## src/rtl/multi_chan_seq_ctrl.sv

```systemverilog
// multi_chan_seq_ctrl: NUM_CH job sequencers (start/stop/err in; rdy/busy/endd/stop/er/req/ack/irq/irq_stat/any_irq out)
module multi_chan_seq_ctrl #(
  parameter int NUM_CH  = 4,
  parameter int JOB_LEN = 8,
  parameter int HOLDOFF = 2,
  parameter int ERR_MAX = 3,
  parameter int ACK_LAT = 5
) (
  input  logic              clk,
  input  logic              rst,
  input  logic [NUM_CH-1:0] start_i,
  input  logic [NUM_CH-1:0] stop_i,
  input  logic [NUM_CH-1:0] err_i,
  input  logic [NUM_CH-1:0] irq_clr_i,
  output logic [NUM_CH-1:0] rdy_o,
  output logic [NUM_CH-1:0] busy_o,
  output logic [NUM_CH-1:0] endd_o,
  output logic [NUM_CH-1:0] stop_o,
  output logic [NUM_CH-1:0] er_o,
  output logic [NUM_CH-1:0] req_o,
  output logic [NUM_CH-1:0] ack_o,
  output logic [NUM_CH-1:0] irq_o,
  output logic [NUM_CH-1:0] irq_stat_o,
  output logic              any_irq_o
);
  typedef enum logic [2:0] {IDLE, RUN, DONE, STOP, ERR, HOLD} state_t;
  localparam int MAXV = (JOB_LEN > HOLDOFF) ? ((JOB_LEN > ERR_MAX) ? JOB_LEN : ERR_MAX)
                                            : ((HOLDOFF > ERR_MAX) ? HOLDOFF : ERR_MAX);
  localparam int CW = $clog2(MAXV + 1);
  logic [NUM_CH-1:0] stat_d_v;
  logic any_irq_d, any_irq_q;
  for (genvar c = 0; c < NUM_CH; c++) begin : g_ch
    state_t st_q, st_d;
    logic [CW-1:0] cnt_q, cnt_d;
    logic [ACK_LAT-1:0] sr_q, sr_d;
    logic [ACK_LAT:0] sr_x;
    logic irq_q, irq_d, stat_q, stat_d;
    always_comb begin
      st_d = st_q;
      cnt_d = cnt_q;
      case (st_q)
        IDLE: if (start_i[c]) begin
          st_d = RUN;
          cnt_d = CW'(JOB_LEN - 1);
        end
        RUN: if (err_i[c]) begin
          st_d = ERR;
          cnt_d = CW'(1);
        end else if (stop_i[c]) st_d = STOP;
        else if (cnt_q == '0) st_d = DONE;
        else cnt_d = cnt_q - CW'(1);
        DONE, STOP: begin
          st_d = HOLD;
          cnt_d = CW'(HOLDOFF - 1);
        end
        ERR: if (err_i[c] && cnt_q < CW'(ERR_MAX)) cnt_d = cnt_q + CW'(1);
        else begin
          st_d = HOLD;
          cnt_d = CW'(HOLDOFF - 1);
        end
        HOLD: if (cnt_q == '0) st_d = IDLE;
        else cnt_d = cnt_q - CW'(1);
        default: st_d = IDLE;
      endcase
    end
    assign irq_d = (st_q == RUN) && (st_d != RUN);
    assign stat_d = (stat_q & ~irq_clr_i[c]) | irq_d;
    assign sr_x = {sr_q, req_o[c]};
    assign sr_d = sr_x[ACK_LAT-1:0];
    assign stat_d_v[c] = stat_d;
    always_ff @(posedge clk) begin
      if (rst) begin
        st_q <= IDLE;
        cnt_q <= '0;
        sr_q <= '0;
        irq_q <= 1'b0;
        stat_q <= 1'b0;
      end else begin
        st_q <= st_d;
        cnt_q <= cnt_d;
        sr_q <= sr_d;
        irq_q <= irq_d;
        stat_q <= stat_d;
      end
    end
    assign rdy_o[c] = st_q == IDLE;
    assign busy_o[c] = st_q == RUN;
    assign endd_o[c] = st_q == DONE;
    assign stop_o[c] = st_q == STOP;
    assign er_o[c] = st_q == ERR;
    assign req_o[c] = st_q == DONE;
    assign ack_o[c] = sr_q[ACK_LAT-1];
    assign irq_o[c] = irq_q;
    assign irq_stat_o[c] = stat_q;
  end
  assign any_irq_d = |stat_d_v;
  always_ff @(posedge clk) any_irq_q <= rst ? 1'b0 : any_irq_d;
  assign any_irq_o = any_irq_q;
endmodule

```

## config.mk

```make
export PLATFORM = asap7
export DESIGN_NAME = multi_chan_seq_ctrl
export DESIGN_NICKNAME = d
export VERILOG_FILES = /design/src/rtl/multi_chan_seq_ctrl.sv
export SDC_FILE = /design/constraint.sdc
export NUM_CORES = 1
export LEC_CHECK = 0
export ABC_AREA = 1
export BUFFER_PORTS_ARGS = -buffer_cell BUFx2_ASAP7_75t_R
export CAP_MARGIN = 5
export CORE_MARGIN = 1
export CORE_UTILIZATION = 60
export CORNER = WC
export CTS_CLUSTER_SIZE = 25
export DETAILED_ROUTE_END_ITERATION = 6
export PLACE_DENSITY = 0.84
export SLEW_MARGIN = 20
export SYNTH_ARGS = -nofsm -noshare
export SYNTH_HDL_FRONTEND = slang
export SYNTH_SLANG_ARGS = --single-unit
```

## constraint.sdc

```tcl
# times in ps, capacitances in fF
create_clock -name clk -period 1172 [get_ports clk]
set_input_delay 175.8 -clock clk [delete_from_list [all_inputs] [get_ports clk]]
set_output_delay 175.8 -clock clk [all_outputs]
set_load 0.5 [all_outputs]
```

==> run summary, run 1 <==
Vias per Instance: 6.01
Fmax: 1800 MHz
Final ANT Viol Nets: 0
Synth top area share: 33.4%
Leading post-synthesis cells by cell area: DFFHQNx1, NOR2x1, NAND2x1
M3 usage: 15.5%
Most frequent cells in the layout: NOR2x1, BUFx2, INVx1
Gr ovfl total: 0
Area grow syn2layout: 11.0%
Total inserted antenna cells: 0
Final max-slew violation count: 0
Die width: 11.1 um
Post-synth top flop: DFFHQNx1
Final setup fails: 0
Sw Share: 40.4%
Iteration count of the initial detailed-routing pass: 4
Worst-path fanout max: 4
Final total power: 193 uW
Cells after synthesis: 415
Core box area: 80.8 um^2
Max_slew headroom: 27.5%
Most common cell after layout, fill and taps aside: NOR2x1
Die height: 11.1 um
Clk pin slew, worst setup/hold paths: 50 ps
Worst VDD drop: 0.000882 V
Final Hold Viols: 0
Vias: 3157
# port buffers: 54
Post-route cell area: 55.3 um^2
Syn_nets: 433
Final worst path period need: 555 ps
Sum of negative setup slack: 0 ps
GRT Overall Usage: 7.90%
TritonCTS clock tree: built
Initial DRC Count: 82
Distinct cells, synth: 34
Largest net degree at the start of global routing: 29
Int Pwr: 114 uW
CTS resizes: 0
Pwr Density: 3490 nW/um^2
RSZ-0062 raised after global routing: no
FP Rows: 33
Hold slack: 61.8 ps
Share of layout cells above drive strength 1: 31.2%
Final net count: 472
Cell Area, Synth: 49.8 um^2
Top cell type by total area after synthesis: DFFHQNx1
Max-Cap Viols: 0
Status: completed
Area post-placement: 53.4 um^2
Reg power frac: 35.7%
Die Area: 123 um^2
Sw Pwr: 77.8 uW
GR Util M4: 3.45%
# DRC: 0
Worst-Skew Late Latency: 92 ps
Logic pwr share: 45.0%
Worst Skew: 9.07 ps
Worst slew pin tran: 232 ps
Crit path kind: reg -> out
H-tree levels: 3
Starting density of the core: 61.6%
Ports: 55
Root buf cell: BUFx2
Number of global-route vias before repair: 3102
Cts hold-fix bufs: 0
DR WL/cell: 1.45 um
Clk pwr share: 19.3%
Ys Warns: 1
Num CTS Buffers: 9
Clock sinks: 57
Placed wire-length estimate: 636 um
Final wirelength: 759 um
Fill count: 428
GRT busiest layer: M2
Post-synth ARST share: 0%
Final period util: 47.4%
Synth Register Bits: 57
Hold Crit Class: reg -> reg
Global routing usage on M2: 16.8%
Arrival @ worst endpoint: 379 ps
CTS Buffer Depth: 2
Syn_area_per_cell: 0.120 um^2
First-pass GRT wire length: 1280 um
Post-CTS setup buffers: 0
CP Data Required Time: 996 ps
Crit end category: output port
Final Wtd Congestion: 0.593
Leakage Power: 0.646 uW
Crit start category: flip-flop
Register area share after synthesis: 33.4%
==> final cells by class <==
| cell class | count | area (um^2) | share of cell area (%) |
|---|---|---|---|
| Timing Repair Buffer | 55 | 4.01 | 7.26 |
| Tap cell | 66 | 1.92 | 3.48 |
| Inverter | 70 | 3.37 | 6.09 |
| Multi-Input combinational cell | 261 | 27.5 | 49.7 |
| Clock buffer | 12 | 1.50 | 2.72 |
| Sequential cell | 57 | 16.6 | 30.1 |
| Clock inverter | 4 | 0.350 | 0.633 |
==> per-layer routing <==
metal,wire length [um],vias up
M4,69,34
M3,364,147
M1,-,1349
M2,296,1627
M6,0,0
M5,29,0
M7,0,-
==> path summary, 6_finish.rpt <==
check | startpoint | endpoint | slack (ps) | depth (start not counted)
setup / recovery | g_ch[0].st_q[1] | busy_o[0] | 617 | 5
hold / removal | g_ch[2].sr_q[0] | g_ch[2].sr_q[1] | 62 | 1
setup reg to reg | g_ch[1].st_q[1] | g_ch[1].cnt_q[3] | 712 | 8
hold reg to reg | g_ch[2].sr_q[0] | g_ch[2].sr_q[1] | 62 | 1
==> per-stage QoR <==
step           std cells  utilization (%)  worst slack, ps
6_report             525             68.4              617
5_1_grt              525             68.4              595
4_1_cts              525             68.4              615
3_5_place_dp         509             66.1              661
3_3_place_gp         509             66.1              674
2_1_floorplan        415                -              738
==> critical path: stages (launching register included) <==
cell,delay (ps)
DFFHQNx1,102
INVx1,46
NOR2x1,40
NAND2x1,43
INVx1,24
BUFx2,33
==> flip-flops by register name, summed over array words and instances (netlist names) <==
signal / flops
g_ch.stat_q: 4
g_ch.st_q: 12
g_ch.irq_q: 4
g_ch.cnt_q: 16
any_irq_o: 1
g_ch.sr_q: 20
==> power groups by stage <==
stage / clock [uW] / sequential (uW) / combinational, uW
after floorplan: 0 / 68.0 / 78.5
after global placement: 0 / 70.9 / 85.7
after detailed placement: 0 / 70.9 / 86.5
after CTS: 37.4 / 69.0 / 86.8
after global routing: 39.0 / 69.6 / 91.1
final: 37.2 / 68.9 / 86.7
==> synth_stat cells (all sizes together), types with 3 or more instances <==
library cell	instances
AND2	17
AND3	15
AO21	10
AOI21	15
AOI211	3
AOI221	3
BUF	27
DFFHQN	57
INV	70
NAND2	51
NAND3	6
NOR2	84
NOR3	3
OA21	10
OAI21	26
OR2	3
OR3	3
OR4	4
==> kinds of logic (layout without fill, tap and decap cells) <==
group / Yosys count / after routing / share of synthesized area, %
flops: 57 / 57 / 33.4
simple gates: 188 / 188 / 37.8
buf+inv: 97 / 141 / 11.4
compound gates: 70 / 70 / 16.4
xor+xnor: 3 / 3 / 0.967
No activity file was read; power rests on OpenSTA's default activity.
==> run 2, diff against run 1 <==
--- a/config.mk
+++ b/config.mk
@@ -9,11 +9,11 @@
 export BUFFER_PORTS_ARGS = -buffer_cell BUFx2_ASAP7_75t_R
 export CAP_MARGIN = 5
 export CORE_MARGIN = 1
-export CORE_UTILIZATION = 60
+export CORE_UTILIZATION = 58
 export CORNER = WC
 export CTS_CLUSTER_SIZE = 25
 export DETAILED_ROUTE_END_ITERATION = 6
-export PLACE_DENSITY = 0.84
+export PLACE_DENSITY = 0.82
 export SLEW_MARGIN = 20
 export SYNTH_ARGS = -nofsm -noshare
 export SYNTH_HDL_FRONTEND = slang
==> constraint.sdc (replaced) <==
# times in ps, capacitances in fF
create_clock -name clk -period 580 [get_ports clk]
set_input_delay 87 -clock clk [delete_from_list [all_inputs] [get_ports clk]]
set_output_delay 87 -clock clk [all_outputs]
set_load 0.5 [all_outputs]
==> run 2 against run 1 <==
Against the previous run:
- sequential cell count stayed put
- count of clock-buffer cells in the layout up 2
- highest routed layer unchanged
- sequential power increased by 100%
- critical endpoint unchanged
==> run summary, run 2 (same netlist as run 1, synthesis figures left out) <==
Final wirelength: 778 um (+2.5%)
Top Registers: g_ch.sr_q x20, g_ch.cnt_q x16, g_ch.st_q x12
Crit end category: output port
Number of global-route vias before repair: 3188 (+2.8%)
Int Pwr: 221 uW (+94%)
Arrival @ worst endpoint: 374 ps (-5 ps)
Sum of negative setup slack: 0 ps (unchanged)
RSZ-0062 raised after global routing: no
Leakage Power: 0.637 uW (-1.4%)
Fill count: 444 (+3.7%)
Crit start category: flip-flop
Clk pwr share: 16.4% (-2.9 points)
Most common cell after layout, fill and taps aside: NOR2x1
Vias: 3177 (+0.63%)
Reg power frac: 37.1% (+1.4 points)
TritonCTS clock tree: built
Status: completed
Clock sinks: 57 (unchanged)
Hold Crit Class: in -> reg
CP max stage cell: DFFHQNx1
Final max-slew violation count: 0 (unchanged)
Final worst path period need: 461 ps
Pwr Density: 6810 nW/um^2 (+95%)
Sw Pwr: 153 uW (+96%)
Die height: 11.3 um (+1.4%)
Placed wire-length estimate: 637 um (+0.19%)
Most frequent CP cell: INVx1
DR WL/cell: 1.48 um (+2.1%)
Worst-case reg-to-reg path depth: 8 (unchanged)
# DRC: 0 (unchanged)
Total inserted antenna cells: 0 (unchanged)
Global routing usage on M2: 17.5% (+0.71 points)
Max_slew headroom: 37.3% (+9.8 points)
Hold wc startpoint: irq_clr_i[3]
Sw Share: 40.7% (+0.38 points)
Gr ovfl total: 0 (unchanged)
Clk pin slew, worst setup/hold paths: 44 ps (-7 ps)
Core box area: 84.8 um^2 (+4.9%)
Die Area: 127 um^2 (+2.8%)
Vias per Instance: 6.03 (+0.25%)
Num CTS Buffers: 9 (unchanged)
Final period util: 79.6%
Final net count: 473 (+0.21%)
M3 usage: 15.9% (+0.36 points)
Reg-to-reg startpoint: g_ch[1].st_q[1]
Worst-path fanout max: 4 (unchanged)
GRT Overall Usage: 8.06% (+0.15 points)
Largest register FFs: 20 (unchanged)
Worst slew pin tran: 201 ps (-31.4 ps)
Final Wtd Congestion: 0.576 (-2.8%)
Starting density of the core: 58.7% (-2.9 points)
Reg2Reg Setup Slack: 129 ps (-583 ps)
Max-Cap Viols: 0 (unchanged)
# port buffers: 54 (unchanged)
Post-CTS setup buffers: 0 (unchanged)
CTS resizes: 0 (unchanged)
Area grow syn2layout: 10.5%
Iteration count of the initial detailed-routing pass: 3 (-1)
Initial DRC Count: 65 (-21%)
Logic pwr share: 46.4% (+1.4 points)
Crit path kind: reg -> out
Worst VDD drop: 0.00197 V (+120%)
GRT busiest layer: M2
Final ANT Viol Nets: 0 (unchanged)
Fmax: 2170 MHz
Largest Register: g_ch.sr_q
CTS Buffer Depth: 2 (unchanged)
Die width: 11.3 um (+1.4%)
Worst Skew: 9.29 ps (+0.221 ps)
Final Hold Viols: 0 (unchanged)
Most frequent cells in the layout: NOR2x1, BUFx2, INVx1
Cts hold-fix bufs: 0 (unchanged)
Ports: 55 (unchanged)
H-tree levels: 3 (unchanged)
Placed Cells: 512 (+0.59%)
Worst-Skew Late Latency: 90 ps (about the same)
First-pass GRT wire length: 1320 um (+2.7%)
CP Data Required Time: 493 ps (-503 ps)
GR Util M4: 3.39% (-0.059 points)
Root buf cell: BUFx2
Share of layout cells above drive strength 1: 31.2% (unchanged)
Final std cells w/o fill: 527 (+0.38%)
Final setup fails: 0 (unchanged)
CP peak stage delay: 101 ps (-2 ps)
Crit-path cells: INVx1 > NOR2x1 > NAND2x1 > INVx1 > BUFx2
FP Rows: 34 (+3.0%)
CP Capture Point: busy_o[0]
Worst setup path startpoint: g_ch[0].st_q[1]
RR Endpoint: g_ch[1].cnt_q[3]
Largest net degree at the start of global routing: 26 (-10%)
## run 2: final cells by class
class | instances | area, um^2 | area share, %
clock inverters | 1 | 0.0729 | 0.133
repair buffers | 56 | 4.08 | 7.43
clock buffers | 14 | 1.37 | 2.49
multi-input cells | 261 | 27.5 | 50.0
inverters | 70 | 3.37 | 6.13
well taps | 68 | 1.98 | 3.61
flip-flops and latches | 57 | 16.6 | 30.2
## run 2: critical path: cells and delay by family, from the launching register on
kind          cells  cell delay (ps)
simple gates      2               85
buf+inv           3               99
flops             1              101
## run 2: metal layers
metal	vias to the layer above	share of wire (%)	wire, um
M7	-	0	0
M5	0	3.3	26
M3	141	48	374
M4	33	9.1	71
M1	1350	-	-
M6	0	0	0
M2	1653	39	306
## run 2: through the flow
| stage | hold WS, ps | setup slack (ps) | cell area [um^2] | util [%] | power (uW) |
|---|---|---|---|---|---|
| 3_3_place_gp | 71.7 | 144 | 53.5 | 63.2 | 315 |
| 2_1_floorplan | 71.7 | 166 | 49.8 | - | 295 |
| 5_1_grt | 28.3 | 99.3 | 55.0 | 64.9 | 389 |
| 3_5_place_dp | 72.1 | 137 | 53.5 | 63.2 | 317 |
| 6_report | 32.5 | 119 | 55.0 | 64.9 | 374 |
| 4_1_cts | 30.8 | 116 | 55.0 | 64.9 | 376 |
## run 2: worst min-delay path by stage
stage,to,cells past startpoint
after floorplan,g_ch[0].sr_q[1],1
after global placement,g_ch[2].sr_q[3],1
after detailed placement,g_ch[2].sr_q[3],1
after CTS,g_ch[1].stat_q,3
after global routing,g_ch[1].stat_q,3
final,g_ch[3].stat_q,3
## run 2: power by group through the flow
stage / clock [uW] / sequential [uW] / combinational [uW]
after floorplan: 0 / 137 / 158
after global placement: 0 / 143 / 172
after detailed placement: 0 / 143 / 174
after CTS: 62.1 / 139 / 175
after global routing: 65.4 / 140 / 184
final: 61.5 / 139 / 174
==> run 3, diff against run 2 <==
--- a/config.mk
+++ b/config.mk
@@ -9,11 +9,11 @@
 export BUFFER_PORTS_ARGS = -buffer_cell BUFx2_ASAP7_75t_R
 export CAP_MARGIN = 5
 export CORE_MARGIN = 1
-export CORE_UTILIZATION = 58
+export CORE_UTILIZATION = 52
 export CORNER = WC
 export CTS_CLUSTER_SIZE = 25
 export DETAILED_ROUTE_END_ITERATION = 6
-export PLACE_DENSITY = 0.82
+export PLACE_DENSITY = 0.78
 export SLEW_MARGIN = 20
 export SYNTH_ARGS = -nofsm -noshare
 export SYNTH_HDL_FRONTEND = slang
==> constraint.sdc (replaced) <==
# times in ps, capacitances in fF
create_clock -name clk -period 410 [get_ports clk]
set_input_delay 61.5 -clock clk [delete_from_list [all_inputs] [get_ports clk]]
set_output_delay 61.5 -clock clk [all_outputs]
set_load 0.5 [all_outputs]
==> run 3 against run 2 <==
Against the previous run:
- the flow now finishes with violations (negative setup slack)
- non-clock buffer count increased by 63
- clock power up 95%
- clock skew shrank 0.15 ps
- critical path type is now reg -> reg
- largest cell class unchanged
==> run summary, run 3 (same netlist as run 1, synthesis figures left out) <==
Crit-path cells: NAND2x2 > NOR2x2 > NAND2x2 > OAI21x1 > NOR2x2 > NOR2x2 > OAI21x1 > NOR2x2 > NAND3x2
Worst VDD drop: 0.00324 V (+64%)
Final total power: 621 uW (+66%)
Final max-slew violation count: 0 (unchanged)
Worst-Skew Late Latency: 92 ps (+2 ps)
Final net count: 536 (+13%)
Crit path kind: reg -> reg
Worst setup margin: -7.71 ps (-126 ps)
Post-route cell area: 62.4 um^2 (+14%)
Top Registers: g_ch.sr_q x20, g_ch.cnt_q x16, g_ch.st_q x12
Placed Cells: 543 (+6.1%)
CP Data Required Time: 476 ps (-17 ps)
Ports: 55 (unchanged)
Clock sinks: 57 (unchanged)
Area post-placement: 56.1 um^2 (+4.7%)
Worst setup path startpoint: g_ch[3].st_q[1]
Gr ovfl total: 0 (unchanged)
Hold wc startpoint: irq_clr_i[2]
Area grow syn2layout: 25.5%
Most frequent cells in the layout: BUFx2, NOR2x1, DFFHQNx1
Final worst path period need: 418 ps
Final period util: 102%
RR Endpoint: any_irq_o
Final std cells w/o fill: 593 (+13%)
CP peak stage delay: 127 ps (+27 ps)
Reg-to-reg startpoint: g_ch[3].st_q[1]
CTS Buffer Depth: 2 (unchanged)
Initial DRC Count: 70 (+7.7%)
Leakage Power: 0.804 uW (+26%)
Crit end category: flip-flop
Worst-case reg-to-reg path depth: 9 (+1)
Total inserted antenna cells: 0 (unchanged)
Die height: 11.8 um (+4.6%)
Worst Hold Depth: 4 (+1)
Reg2Reg Setup Slack: -8 ps (-137 ps)
FP Rows: 35 (+2.9%)
Final Wtd Congestion: 0.570 (-1.2%)
Failing checks: negative setup slack
Final Hold Viols: 0 (unchanged)
Vias: 3522 (+11%)
Max_slew headroom: 54.9% (+18 points)
Number of global-route vias before repair: 3407 (+6.9%)
Arrival @ worst endpoint: 484 ps (+109 ps)
Share of layout cells above drive strength 1: 44.4% (+13 points)
Most common cell after layout, fill and taps aside: BUFx2
Largest register FFs: 20 (unchanged)
Starting density of the core: 54.2% (-4.5 points)
Final wirelength: 889 um (+14%)
Crit start category: flip-flop
# DRC: 0 (unchanged)
First-pass GRT wire length: 1450 um (+10%)
Iteration count of the initial detailed-routing pass: 4 (+1)
# port buffers: 54 (unchanged)
Num CTS Buffers: 9 (unchanged)
Most frequent CP cell: NOR2x2
Core box area: 91.9 um^2 (+8.4%)
Vias per Instance: 5.94 (-1.5%)
Largest Register: g_ch.sr_q
Largest net degree at the start of global routing: 35 (+35%)
Status: finished, violations left
Fmax: 2390 MHz
CP max stage cell: DFFHQNx2
Pwr Density: 9940 nW/um^2 (+46%)
Final setup fails: 5 (+5)
Die width: 11.8 um (+4.6%)
GRT Overall Usage: 8.10% (+0.048 points)
Endpoint of the worst hold path: any_irq_o
Final ANT Viol Nets: 0 (unchanged)
RSZ-0062 raised after global routing: yes
Worst Skew: 9.14 ps (-0.152 ps)
TritonCTS clock tree: built
Worst-path fanout max: 4 (unchanged)
Hold Crit Class: in -> reg
Placed wire-length estimate: 675 um (+6.0%)
Max-Cap Viols: 0 (unchanged)
Buf+Inv Stages, Crit Path: 0 (-3)
Clk pin slew, worst setup/hold paths: 48 ps (+4 ps)
Cell family with the largest share of critical-path delay: simple AND/OR/NAND/NOR gates
Root buf cell: BUFx2
H-tree levels: 3 (unchanged)
DR WL/cell: 1.50 um (+1.5%)
Die Area: 139 um^2 (+9.4%)
Worst slew pin tran: 144 ps (-56.3 ps)
==> run 3: per-layer routing <==
| layer | vias up | part of all wire, % | wire length (um) | global-route usage [%] |
|---|---|---|---|---|
| M1 | 1477 | - | - | - |
| M2 | 1845 | 38 | 341 | 16.9 |
| M3 | 157 | 49 | 435 | 16.5 |
| M4 | 43 | 7.8 | 69 | 2.84 |
| M5 | 0 | 4.8 | 43 | 3.39 |
| M6 | 0 | 0 | 0 | 0 |
| M7 | - | 0 | 0 | 0 |
==> run 3: how the worst max path moves through the flow <==
stage	to	cells past startpoint
6_report	any_irq_o	9
4_1_cts	busy_o[1]	4
3_5_place_dp	any_irq_o	9
5_1_grt	any_irq_o	9
3_3_place_gp	any_irq_o	9
2_1_floorplan	any_irq_o	10
==> run 3: what timing repair did <==
item                                    4_1_cts  5_1_grt
hold buffers                                  0        1
gates resized for setup                      24       33
endpoints found under the hold margin         0        1
setup buffers                                19       14
endpoints found under the setup margin       14       28
pin swaps                                    13       19
==> run 3: stage by stage <==
stage | hold slack (ps) | setup TNS [ps] | setup slack (ps) | util (%)
finish | 23.8 | -12.5 | -7.71 | 68.0
floorplan | 71.7 | 0 | 2.06 | -
global placement | 71.9 | 0 | 10.6 | 61.0
detailed placement | 72.5 | 0 | 2.29 | 61.0
CTS | 4.35 | -36.6 | -7.95 | 65.6
global route | 18.0 | -170 | -20.4 | 68.0
==> run 3: final cells by class <==
type / instances / area (um^2)
clock buffers: 15 / 2.03
clock inverters: 1 / 0.0729
fillers: 434 / 29.4
inverters: 70 / 3.47
multi-input cells: 261 / 28.4
flip-flops and latches: 57 / 16.7
well taps: 70 / 2.04
repair buffers: 119 / 9.71
==> run 3: tightest hold or removal path, cell delays in order <==
cell     delay, ps
BUFx2           19
NOR2x1          14
OAI21x1         28
NAND3x2         16
==> run 3: power by group <==
part,switching (uW),internal (uW)
logic,171,145
registers,19.4,166
clock network,47.5,72.3
total,238,382
